[src/rtl/mfcc_frame_scheduler.sv]
// MFCC frame scheduler: launches window moves, tracks frames through the
// back-end by done pulses, with credit limit, stop/auto control and watchdog.
module mfcc_frame_scheduler #(
   parameter int MAX_INFLIGHT    = 2,
   parameter int TIMEOUT_CYCLES  = 100000,
   parameter int FRAME_CNT_WIDTH = 16
) (
   input  logic                       clk,
   input  logic                       rst,
   input  logic                       start_i,
   input  logic                       auto_restart_i,
   input  logic                       stop_i,
   input  logic                       window_idle_i,
   input  logic                       hamming_done_i,
   input  logic                       fft_done_i,
   input  logic                       mel_done_i,
   input  logic                       dct_done_i,
   output logic                       start_move_o,
   output logic                       busy_o,
   output logic                       frame_done_o,
   output logic [FRAME_CNT_WIDTH-1:0] frame_count_o,
   output logic [2:0]                 inflight_o,
   output logic                       timeout_o
);

   localparam int WDW = $clog2(TIMEOUT_CYCLES + 1);
   localparam logic [2:0]     MAXI   = 3'(MAX_INFLIGHT);
   localparam logic [WDW-1:0] WD_TOP = WDW'(TIMEOUT_CYCLES - 2);

   typedef enum logic [2:0] {
      S_IDLE, S_ARM, S_LAUNCH, S_WAIT_WIN, S_DRAIN, S_ERROR
   } state_t;

   state_t r_state, w_next;

   logic                       r_stop;
   logic [2:0]                 r_inflight;
   logic [WDW-1:0]             r_wd;
   logic [FRAME_CNT_WIDTH-1:0] r_fcnt;
   logic                       r_start_move;
   logic                       r_frame_done;
   logic                       r_timeout;

   logic w_any_done, w_dct_cnt, w_launch;
   logic w_wd_run, w_wd_clr, w_wd_hit;
   logic w_stop, w_clear;

   assign w_any_done = hamming_done_i | fft_done_i
                     | mel_done_i | dct_done_i;
   assign w_dct_cnt  = dct_done_i && (r_inflight != 3'd0);
   assign w_launch   = (r_state == S_LAUNCH);
   assign w_wd_run   = (r_state == S_WAIT_WIN || r_inflight != 3'd0)
                     && (r_state != S_ERROR);
   assign w_wd_clr   = w_launch || w_any_done;
   assign w_wd_hit   = w_wd_run && !w_wd_clr && (r_wd == WD_TOP);
   assign w_stop     = r_stop | stop_i;
   assign w_clear    = (r_state == S_ERROR) && start_i;

   // Next-state decision; watchdog expiry overrides any other move
   always_comb begin
      w_next = r_state;
      unique case (r_state)
         S_IDLE:
            if (start_i && !stop_i) w_next = S_ARM;
         S_ARM:
            if (w_stop)
               w_next = S_DRAIN;
            else if (window_idle_i && r_inflight < MAXI)
               w_next = S_LAUNCH;
         S_LAUNCH:
            w_next = S_WAIT_WIN;
         S_WAIT_WIN:
            if (hamming_done_i)
               w_next = (w_stop || !auto_restart_i) ? S_DRAIN : S_ARM;
         S_DRAIN:
            if (r_inflight == 3'd0) w_next = S_IDLE;
         S_ERROR:
            if (start_i) w_next = S_IDLE;
         default:
            w_next = S_IDLE;
      endcase
      if (w_wd_hit) w_next = S_ERROR;
   end

   // State register
   always_ff @(posedge clk or posedge rst) begin
      if (rst) r_state <= S_IDLE;
      else     r_state <= w_next;
   end

   // Stop request held until the scheduler is back in IDLE
   always_ff @(posedge clk or posedge rst) begin
      if (rst)
         r_stop <= 1'b0;
      else if (w_next == S_IDLE)
         r_stop <= 1'b0;
      else if (stop_i && r_state != S_IDLE && r_state != S_ERROR)
         r_stop <= 1'b1;
   end

   // Frames in flight: +1 per launch, -1 per dct done, never below 0
   always_ff @(posedge clk or posedge rst) begin
      if (rst)
         r_inflight <= 3'd0;
      else if (w_clear)
         r_inflight <= 3'd0;
      else if (w_launch && !w_dct_cnt)
         r_inflight <= r_inflight + 3'd1;
      else if (!w_launch && w_dct_cnt)
         r_inflight <= r_inflight - 3'd1;
   end

   // Watchdog counts only while work is pending
   always_ff @(posedge clk or posedge rst) begin
      if (rst)
         r_wd <= '0;
      else if (w_clear || w_wd_clr || !w_wd_run)
         r_wd <= '0;
      else
         r_wd <= r_wd + WDW'(1);
   end

   // Completed-frame counter, wraps naturally
   always_ff @(posedge clk or posedge rst) begin
      if (rst)
         r_fcnt <= '0;
      else if (w_clear)
         r_fcnt <= '0;
      else if (w_dct_cnt)
         r_fcnt <= r_fcnt + FRAME_CNT_WIDTH'(1);
   end

   // Registered pulses and sticky timeout flag
   always_ff @(posedge clk or posedge rst) begin
      if (rst) begin
         r_start_move <= 1'b0;
         r_frame_done <= 1'b0;
         r_timeout    <= 1'b0;
      end else begin
         r_start_move <= (w_next == S_LAUNCH);
         r_frame_done <= dct_done_i;
         if (w_clear)       r_timeout <= 1'b0;
         else if (w_wd_hit) r_timeout <= 1'b1;
      end
   end

   assign start_move_o  = r_start_move;
   assign busy_o        = (r_state != S_IDLE);
   assign frame_done_o  = r_frame_done;
   assign frame_count_o = r_fcnt;
   assign inflight_o    = r_inflight;
   assign timeout_o     = r_timeout;

endmodule

[config.mk]
export PLATFORM = asap7
export DESIGN_NAME = mfcc_frame_scheduler
export DESIGN_NICKNAME = d
export VERILOG_FILES = /design/src/rtl/mfcc_frame_scheduler.sv
export SDC_FILE = /design/constraint.sdc
export NUM_CORES = 1
export LEC_CHECK = 0
export ABC_AREA = 1
export ABC_CLOCK_PERIOD_IN_PS = 410
export BUFFER_PORTS_ARGS = -buffer_cell BUFx2_ASAP7_75t_R
export CAP_MARGIN = 20
export CELL_PAD_IN_SITES_DETAIL_PLACEMENT = 1
export CELL_PAD_IN_SITES_GLOBAL_PLACEMENT = 1
export CORE_MARGIN = 1
export CORE_UTILIZATION = 43
export CORNER = WC
export CTS_CLUSTER_DIAMETER = 8
export CTS_CLUSTER_SIZE = 28
export DETAILED_ROUTE_END_ITERATION = 7
export PLACE_DENSITY_LB_ADDON = 0.1
export REMOVE_ABC_BUFFERS = 1
export SKIP_LAST_GASP = 1
export SLEW_MARGIN = 10
export SYNTH_ARGS = -nofsm -noshare
export SYNTH_HDL_FRONTEND = slang
export SYNTH_SLANG_ARGS = --single-unit
[constraint.sdc]
# times in ps, capacitances in fF
create_clock -name clk -period 410 [get_ports clk]
set_clock_uncertainty 15 [all_clocks]
set_input_delay 82 -clock clk [delete_from_list [all_inputs] [get_ports clk]]
set_output_delay 82 -clock clk [all_outputs]
set_load 1 [all_outputs]
==> results of run 1 <==
[worst max-delay path: stages, from the launching register on]
cell         delay, ps
DFFASRHQNx1        114
INVx2               27
BUFx6f              29
NAND2x2             15
NOR2x1              20
OA21x2              39
NAND2x2             25
BUFx6f              34
AO21x1              37
AOI21x1             22
[power groups by stage]
stage / logic [mW] / registers, mW / clock network, mW
2_1_floorplan: 0.112 / 0.125 / 0
3_3_place_gp: 0.164 / 0.119 / 0
3_5_place_dp: 0.165 / 0.119 / 0
4_1_cts: 0.180 / 0.113 / 0.0582
5_1_grt: 0.198 / 0.115 / 0.0607
6_report: 0.187 / 0.113 / 0.0566
[through the flow]
| step | area (um2) | setup WS [ps] | hold slack [ps] |
|---|---|---|---|
| 3_3_place_gp | 47.8 | -0.978 | 68.4 |
| 5_1_grt | 51.1 | -10.9 | 2.98 |
| 2_1_floorplan | 40.9 | -53.8 | 48.1 |
| 3_5_place_dp | 47.8 | -3.79 | 69.8 |
| 4_1_cts | 49.7 | -5.96 | 6.16 |
| 6_report | 51.1 | 2.72 | 10.7 |
[per-layer routing]
metal	vias up	GRT usage	routed length, um
M1	1161	-	-
M6	0	0	0
M2	1597	0.157	301
M5	0	0.0220	26
M3	82	0.154	405
M7	-	0	0
M4	27	0.0168	41
[synth_stat cells]
cell type and instances:
AND2x2 9, AND2x4 2, AND3x1 20, AND4x1 4, AO21x1 15, AOI211x1 1
AOI21x1 12, AOI22x1 1, BUFx2 2, BUFx3 1, BUFx6f 3, DFFASRHQNx1 43
INVx1 53, INVx2 5, INVx3 1, NAND2x1 29, NAND2x2 6, NAND3x1 11
NAND3x2 1, NOR2x1 34, NOR2x2 5, NOR3x1 3, OA211x2 2, OA21x2 7
OAI21x1 13, OAI22x1 2, OR2x2 2, OR3x1 6, OR4x1 2, TIEHIx1 1
XOR2x1 1, XOR2x2 2
[cell families (layout without fill, tap and decap cells)]
logic type | Yosys count | count (layout) | share of synthesized area
other | 1 | 43 | 0.00110
DFF | 43 | 43 | 0.410
xor gates and xnor gates | 3 | 3 | 0.0125
AOI/OAI and AO/OA | 53 | 53 | 0.146
buffers and inverters | 65 | 156 | 0.0843
and+or+nand+nor | 134 | 134 | 0.347
[final cells by class]
| class | count | area [um2] |
|---|---|---|
| multi-input cells | 190 | 20.2 |
| inverters | 59 | 2.73 |
| flip-flops and latches | 43 | 16.3 |
| repair buffers | 89 | 7.10 |
| tie cells | 43 | 1.88 |
| clock inverters | 1 | 0.0729 |
| clock buffers | 7 | 0.744 |
| well taps | 70 | 2.04 |
| fillers | 679 | 39.3 |
[timing repair]
action	CTS	global route
setup buffers	10	13
resized for setup	3	8
hold endpoints to repair	15	0
pin swaps	2	10
setup endpoints to repair	26	20
hold buffers	2	0
[sequential cells by signal, summed over array words and instances (netlist names)]
| name | flops |
|---|---|
| frame_count_o | 16 |
| frame_done_o | 1 |
| inflight_o | 3 |
| r_state | 3 |
| r_stop | 1 |
| r_wd | 17 |
| start_move_o | 1 |
| timeout_o | 1 |
[worst max path at each step]
| stage | from | to | slack (ps) |
|---|---|---|---|
| global route | r_state[1]$_DFF_PP0_ | r_wd[13]$_DFF_PP0_ | -11 |
| finish | r_state[1]$_DFF_PP0_ | r_wd[13]$_DFF_PP0_ | 3 |
| floorplan | r_state[0]$_DFF_PP0_ | frame_count_o[12]$_DFFE_PP0P_ | -54 |
| global placement | inflight_o[1]$_DFFE_PP0P_ | r_wd[13]$_DFF_PP0_ | -1 |
| detailed placement | r_state[2]$_DFF_PP0_ | start_move_o$_DFF_PP0_ | -4 |
| CTS | r_state[2]$_DFF_PP0_ | busy_o | -6 |
==> results.tsv, run 1 <==
stage	metric	value	unit
layout	final_common_cell	BUFx2	
clock_tree	cts_root_buf	BUFx2	
clock_tree	cts.sinks	43	
power	power_density	6990	nW/um2
power	netSwitchingFraction	0.404	
worst_setup_path	r2r-end	r_wd[13]$_DFF_PP0_	
clock_tree	max-clock-path-buffers	2	
timing	tightestPinTransition	99.7	ps
grt	grt_pass1_vias	2920	
worst_setup_path	regToRegStartpoint	r_state[1]$_DFF_PP0_	
power	p_comb_frac	0.525	
timing	fmax	2460	MHz
worst_setup_path	end_kind	flip-flop	
grt	grt_first_pass_wirelength	1300	um
worst_setup_path	arrival	445	ps
clock_tree	htree_num_levels	2	
logic_synthesis	avgSynthCellArea	0.133	um2
logic_synthesis	yosysTopAreaCell	DFFASRHQNx1	
power	ir_drop	2.34	mV
logic_synthesis	synth_top_area_frac	0.410	
worst_setup_path	cp-start-kind	flip-flop	
worst_setup_path	critical_path_class	flip-flop to flip-flop	
worst_setup_path	ff2ff_path_depth	9	
routing	num_vias	2867	
clock_tree	clk_pin_slew	61	ps
routing	via_per_inst	5.71	
power	clkPwrFrac	0.158	
routing	wl_per_cell	1.54	um
power	p_leak	546	nW
floorplan	die_height	11.6	um
timing	slew_violations	0	
floorplan	ios	33	
layout	drive_above_1_share	0.333	
routing	drt-initial-drc-count	49	
floorplan	placementRows	35	
timing	finalSetupViolations	0	
worst_setup_path	ff2ff_setup_slack	3	ps
power	p_total	0.357	mW
logic_synthesis	yosysSeqAreaShare	0.410	
power	p_seq_frac	0.317	
layout	syn2layout_area_growth	28.4	%
grt	grt-ovfl-total	0	
grt	grt_start_max_net_pins	30	
min_path	min_delay_path_depth	2	
logic_synthesis	yosys_warnings	1	
clock_tree	cts_buffers	5	
floorplan	core	90.3	um2
floorplan	die_w	11.6	um
floorplan	die-area	135	um2
layout	finalNonFillerCells	502	
routing	routed_wl	774	um
logic_synthesis	syn_area	39.8	um2
power	p_sw	0.144	mW
timing	period_share	0.993	
worst_setup_path	crit_required	448	ps
logic_synthesis	synth.distinct_cells	32	
worst_setup_path	crit_fanout	4	
timing	hold_viol	0	
placed_design	place_hpwl	611	um
layout	nets	441	
logic_synthesis	ys_seq_elements	43	
min_path	min_path_type	input pin to flip-flop	
min_path	min_to	frame_done_o$_DFF_PP0_	
layout	mostFrequentLayoutCells	BUFx2 (78), INVx1 (50), DFFASRHQNx1 (43), TIEHIx1 (43), NOR2x1 (33)	
timing	period_minus_slack	407	ps
min_path	hold_path.startpoint	dct_done_i	
timing	maxSlewHeadroom	0.688	
routing	drc	0	
clock_tree	clock_latency	83	ps
layout	diodes	0	
clock_tree	cts_tree	done	
placed_design	dp.cells	469	
flow_run	max_cap_violations	0	
grt	gr-usage-all-layers	0.0720	
timing	rsz0062_at_grt	true	
timing	timing.setup.tns	0	ps
logic_synthesis	yosys-top-cells-area	DFFASRHQNx1 (41%), NOR2x1 (7.5%), NAND2x1 (6.4%)	
run_status	run_status	complete, no violations	
layout	fin_util	0.565	
placed_design	numPortBuffers	32	
routing	firstDrtPassIters	2	
floorplan	start_util	0.440	
power	p_int	0.212	mW
placed_design	gp_congestion	0.522	
logic_synthesis	syn_inst	299	
routing	ant_nets	0	
Power figures use the tool's default switching activity.
==> run 2: changes to the inputs <==
Settings changed: REMOVE_ABC_BUFFERS 1 to unset.
==> results.tsv, run 2 (synthesis gave the netlist of run 1 again) <==
stage	metric	value	unit	change
placed_design	pre_cts_slack	-14.8	ps	-11.0 ps
clock_tree	clk_pin_slew	57	ps	-4 ps
timing	period_share	1.00		+0.00703
worst_setup_path	slowest_stage	DFFASRHQNx1		
clock_tree	htree_num_levels	2		unchanged
worst_setup_path	regToRegStartpoint	r_state[0]$_DFF_PP0_		
clock_tree	cts.sinks	43		unchanged
floorplan	placementRows	35		unchanged
floorplan	ios	33		unchanged
worst_setup_path	critical_path_class	flip-flop to output port		
clock_tree	clock_latency	83	ps	about the same
layout	drive_above_1_share	0.335		+0.00156
timing	finalSetupViolations	1		+1
routing	drt-initial-drc-count	42		-14%
min_path	hold_path.startpoint	dct_done_i		
flow_run	max_cap_violations	0		unchanged
clock_tree	cts_tree	done		
routing	num_vias	2881		+0.49%
timing	period_minus_slack	410	ps	+2.88 ps
layout	largest_register	r_wd		
floorplan	core	90.3	um2	unchanged
routing	drc	0		unchanged
worst_setup_path	ff2ff_setup_slack	1	ps	about the same
grt	gr-usage-all-layers	0.0731		+0.00107
worst_setup_path	crit_required	313	ps	-135 ps
layout	largest_reg_flops	17		unchanged
clock_tree	cts_root_buf	BUFx2		
routing	wl_m4	34	um	-17%
worst_setup_path	end_kind	output port		
worst_setup_path	ff2ff_path_depth	8		-1
worst_setup_path	crit_fanout	3		-1
run_status	run_status	complete, but fails checks		
power	ir_drop	2.22	mV	-5.0%
min_path	min_delay_path_depth	2		unchanged
timing	fmax	2440	MHz	-0.70%
timing	slew_violations	0		unchanged
clock_tree	cts_buffers	5		unchanged
grt	grt_pass1_vias	2871		-1.7%
worst_setup_path	arrival	313	ps	-132 ps
min_path	min_to	frame_done_o$_DFF_PP0_		
timing	whs	16.9	ps	+6.19 ps
layout	syn2layout_area_growth	27.8	%	
timing	tightestPinTransition	129	ps	+29.8 ps
power	p_leak	530	nW	-2.9%
floorplan	die_height	11.6	um	unchanged
timing	hold_viol	0		unchanged
layout	diodes	0		unchanged
layout	nets	436		-1.1%
placed_design	gp_congestion	0.541		+3.7%
worst_setup_path	path_cells	INVx2, OR3x1, BUFx3		
routing	drt-m2-wl	305	um	+1.3%
floorplan	start_util	0.440		unchanged
layout	final_common_cell	BUFx2		
routing	wl_per_cell	1.58	um	+2.3%
grt	grt_first_pass_wirelength	1300	um	-0.23%
routing	m3_length	421	um	+4.0%
timing	fin_ws	-0.166	ps	-2.88 ps
worst_setup_path	r2r-end	inflight_o[2]$_DFFE_PP0P_		
power	power_density	7140	nW/um2	+2.1%
placed_design	dp.cells	469		unchanged
routing	via_per_inst	5.80		+1.5%
worst_setup_path	slowest_delay	110	ps	-4 ps
floorplan	die-area	135	um2	unchanged
timing	rsz0062_at_grt	true		
routing	routed_wl	784	um	+1.3%
worst_setup_path	cp-start-kind	flip-flop		
layout	mostFrequentLayoutCells	BUFx2 (75), INVx1 (49), DFFASRHQNx1 (43), TIEHIx1 (43), NOR2x1 (33)		
clock_tree	max-clock-path-buffers	2		unchanged
placed_design	numPortBuffers	32		unchanged
floorplan	die_w	11.6	um	unchanged
min_path	min_path_type	input pin to flip-flop		
layout	stdcell_area	50.8	um2	-0.49%
routing	firstDrtPassIters	3		+1
routing	ant_nets	0		unchanged
placed_design	place_hpwl	606	um	-0.74%
timing	maxSlewHeadroom	0.595		-0.0930
placed_design	dpl-instance-area	48.0	um2	+0.34%
layout	finalNonFillerCells	497		-1.0%
grt	grt_start_max_net_pins	44		+47%
grt	grt-ovfl-total	0		unchanged
run_status	failed_checks	negative setup slack		
[run 2: metal layers]
metal  vias up  part of all wire  GRT usage
M1        1149                 -          -
M2        1622              0.39      0.158
M3          83              0.54      0.160
M4          27             0.043     0.0168
M5           0             0.028     0.0190
M6           0                 0          0
M7           -                 0          0
[run 2: per-stage QoR]
step | util | power, mW | setup TNS, ps
2_1_floorplan | - | 0.248 | -78.5
5_1_grt | 0.563 | 0.378 | -107
3_3_place_gp | 0.531 | 0.285 | -7.97
4_1_cts | 0.547 | 0.352 | -0.883
6_report | 0.563 | 0.363 | -0.166
3_5_place_dp | 0.531 | 0.288 | -53.8
[run 2: critical path, delay by kind of cell, from the launching register on]
family	cells	cell delay (ps)
buffers and inverters	2	63
flip-flops	1	110
AND/OR/NAND/NOR	1	58
[run 2: layout make-up]
| class | count | area (um2) |
|---|---|---|
| fill | 706 | 39.5 |
| multi-input combinational | 190 | 20.4 |
| sequential | 43 | 16.3 |
| timing repair buffer | 84 | 6.66 |
| inverter | 59 | 2.74 |
| tap | 70 | 2.04 |
| tie | 43 | 1.88 |
| clock buffer | 8 | 0.787 |
[run 2: what timing repair did]
| item | in CTS | in global routing |
|---|---|---|
| hold buffers | 0 | 0 |
| setup endpoints to repair | 15 | 22 |
| pin swaps | 7 | 10 |
| setup buffers | 5 | 15 |
| gates resized for setup | 6 | 7 |
[run 2: how the worst max path moves through the flow]
stage                                    endpoint            startpoint  slack [ps]  cells past startpoint
finish                                     busy_o  r_state[1]$_DFF_PP0_        -0.2                      3
global placement        inflight_o[2]$_DFFE_PP0P_  r_state[2]$_DFF_PP0_          -5                      7
detailed placement      inflight_o[1]$_DFFE_PP0P_  r_state[2]$_DFF_PP0_         -15                      6
floorplan           frame_count_o[10]$_DFFE_PP0P_  r_state[0]$_DFF_PP0_         -20                      8
CTS                                        busy_o  r_state[1]$_DFF_PP0_        -0.9                      3
global route                   r_wd[15]$_DFF_PP0_     r_wd[0]$_DFF_PP0_         -14                      8
[run 2: report_power, final]
| part | total (mW) | leakage (nW) | internal (mW) | switching, mW |
|---|---|---|---|---|
| clock | 0.0555 | 12.3 | 0.0244 | 0.0311 |
| combinational | 0.193 | 432 | 0.0921 | 0.100 |
| sequential | 0.114 | 86.4 | 0.0983 | 0.0161 |
| total | 0.363 | 530 | 0.215 | 0.148 |
==> run 3: changes to the inputs <==
Settings changed: RECOVER_POWER set to 25, REMOVE_ABC_BUFFERS set to 1.
==> results.tsv, run 3 (synthesis gave the netlist of run 1 again) <==
stage	metric	value	unit	change
layout	nets	441		+1.1%
placed_design	place_hpwl	611	um	+0.74%
floorplan	die_height	11.6	um	unchanged
min_path	min_to	frame_done_o$_DFF_PP0_		
clock_tree	cts_tree	done		
routing	wl_per_cell	1.54	um	-2.3%
flow_run	max_cap_violations	0		unchanged
floorplan	start_util	0.440		unchanged
floorplan	core	90.3	um2	unchanged
floorplan	die-area	135	um2	unchanged
floorplan	ios	33		unchanged
worst_setup_path	r2r-end	r_wd[13]$_DFF_PP0_		
worst_setup_path	crit_fanout	4		+1
run_status	run_status	complete, no violations		
timing	finalSetupViolations	0		-1
timing	fin_ws	2.72	ps	+2.88 ps
worst_setup_path	crit_required	448	ps	+135 ps
clock_tree	clock_latency	83	ps	about the same
layout	mostFrequentLayoutCells	BUFx2 (79), INVx1 (51), DFFASRHQNx1 (43), TIEHIx1 (43), NOR2x1 (33)		
grt	grt_pass1_vias	2920		+1.7%
worst_setup_path	ff2ff_setup_slack	3	ps	about the same
timing	tightestPinTransition	197	ps	+67.3 ps
worst_setup_path	ff2ff_path_depth	9		+1
timing	period_minus_slack	407	ps	-2.88 ps
clock_tree	max-clock-path-buffers	2		unchanged
clock_tree	cts_buffers	5		unchanged
clock_tree	htree_num_levels	2		unchanged
routing	drt-initial-drc-count	49		+17%
clock_tree	cts_root_buf	BUFx2		
routing	drc	0		unchanged
clock_tree	cts.sinks	43		unchanged
placed_design	gp_congestion	0.522		-3.6%
routing	firstDrtPassIters	2		-1
placed_design	pre_cts_slack	-3.79	ps	+11.0 ps
routing	num_vias	2868		-0.45%
worst_setup_path	end_kind	flip-flop		
layout	largest_reg_flops	17		unchanged
grt	grt_start_max_net_pins	30		-32%
power	power_density	7000	nW/um2	-2.0%
min_path	min_path_type	input pin to flip-flop		
worst_setup_path	cp-start-kind	flip-flop		
timing	fmax	2460	MHz	+0.71%
worst_setup_path	critical_path_class	flip-flop to flip-flop		
timing	maxSlewHeadroom	0.385		-0.210
grt	grt_first_pass_wirelength	1300	um	+0.23%
layout	final_common_cell	BUFx2		
layout	syn2layout_area_growth	28.2	%	
floorplan	placementRows	35		unchanged
floorplan	die_w	11.6	um	unchanged
routing	via_per_inst	5.71		-1.4%
placed_design	dp.cells	469		unchanged
grt	gr-usage-all-layers	0.0720		-0.00107
min_path	min_delay_path_depth	2		unchanged
layout	finalNonFillerCells	502		+1.0%
layout	diodes	0		unchanged
timing	hold_viol	0		unchanged
min_path	hold_path.startpoint	dct_done_i		
layout	largest_register	r_wd		
timing	rsz0062_at_grt	true		
layout	drive_above_1_share	0.331		-0.00388
grt	grt-ovfl-total	0		unchanged
routing	ant_nets	0		unchanged
worst_setup_path	arrival	445	ps	+132 ps
power	ir_drop	2.34	mV	+5.3%
worst_setup_path	regToRegStartpoint	r_state[1]$_DFF_PP0_		
power	p_leak	545	nW	+2.7%
timing	period_share	0.993		-0.00703
routing	routed_wl	774	um	-1.3%
timing	whs	10.7	ps	-6.19 ps
timing	slew_violations	0		unchanged
clock_tree	clk_pin_slew	61	ps	+4 ps
placed_design	numPortBuffers	32		unchanged
==> run 3: layout make-up <==
| class | count | area (um2) |
|---|---|---|
| Tie cell | 43 | 1.88 |
| Sequential cell | 43 | 16.3 |
| Timing Repair Buffer | 89 | 7.06 |
| Clock inverter | 1 | 0.0729 |
| Tap cell | 70 | 2.04 |
| Inverter | 59 | 2.71 |
| Multi-Input combinational cell | 190 | 20.2 |
| Fill cell | 681 | 39.3 |
| Clock buffer | 7 | 0.744 |
==> run 3: metrics by stage <==
step                total power, mW  setup TNS, ps  utilization  cell area (um2)
floorplan                     0.237           -351            -             40.9
global placement              0.283         -0.978        0.529             47.8
detailed placement            0.285          -12.3        0.529             47.8
CTS                           0.352          -7.01        0.550             49.7
global route                  0.373          -99.6        0.565             51.0
finish                        0.357              0        0.565             51.0
==> run 3: per-layer routing <==
metal  up-vias  track usage  wire length (um)  share of wire
M1        1161            -                 -              -
M2        1598        0.157               301           0.39
M3          82        0.154               405           0.52
M4          27       0.0168                40          0.052
M5           0       0.0220                26          0.034
M6           0            0                 0              0
M7           -            0                 0              0
==> run 3: worst max-delay path, stage by stage (launching register included) <==
cell and delay, ps:
DFFASRHQNx1 114, INVx2 27, BUFx6f 29, NAND2x2 15, NOR2x1 20, OA21x2 39, NAND2x2 25, BUFx6f 34
AO21x1 37, AOI21x1 22
==> run 3: worst max path at each step <==
stage,endpoint,slack (ps),start,cells after the start
4_1_cts,busy_o,-6,r_state[2]$_DFF_PP0_,3
2_1_floorplan,frame_count_o[12]$_DFFE_PP0P_,-54,r_state[0]$_DFF_PP0_,9
5_1_grt,r_wd[13]$_DFF_PP0_,-11,r_state[1]$_DFF_PP0_,9
3_5_place_dp,start_move_o$_DFF_PP0_,-4,r_state[2]$_DFF_PP0_,8
6_report,r_wd[13]$_DFF_PP0_,3,r_state[1]$_DFF_PP0_,9
3_3_place_gp,r_wd[13]$_DFF_PP0_,-1,inflight_o[1]$_DFFE_PP0P_,7
==> run 3: power breakdown <==
| group | internal [mW] | switching, mW | total (mW) | leakage, nW |
|---|---|---|---|---|
| clock network | 0.0251 | 0.0315 | 0.0566 | 13.3 |
| registers | 0.0983 | 0.0149 | 0.113 | 86.4 |
| logic | 0.0890 | 0.0978 | 0.187 | 445 |
| total | 0.212 | 0.144 | 0.357 | 545 |
==> run 3: repair_timing <==
item	CTS	global route
hold buffers	2	0
gates resized for setup	3	8
setup buffers	10	13
pin swaps	2	10
hold endpoints to repair	15	0
setup endpoints to repair	26	20
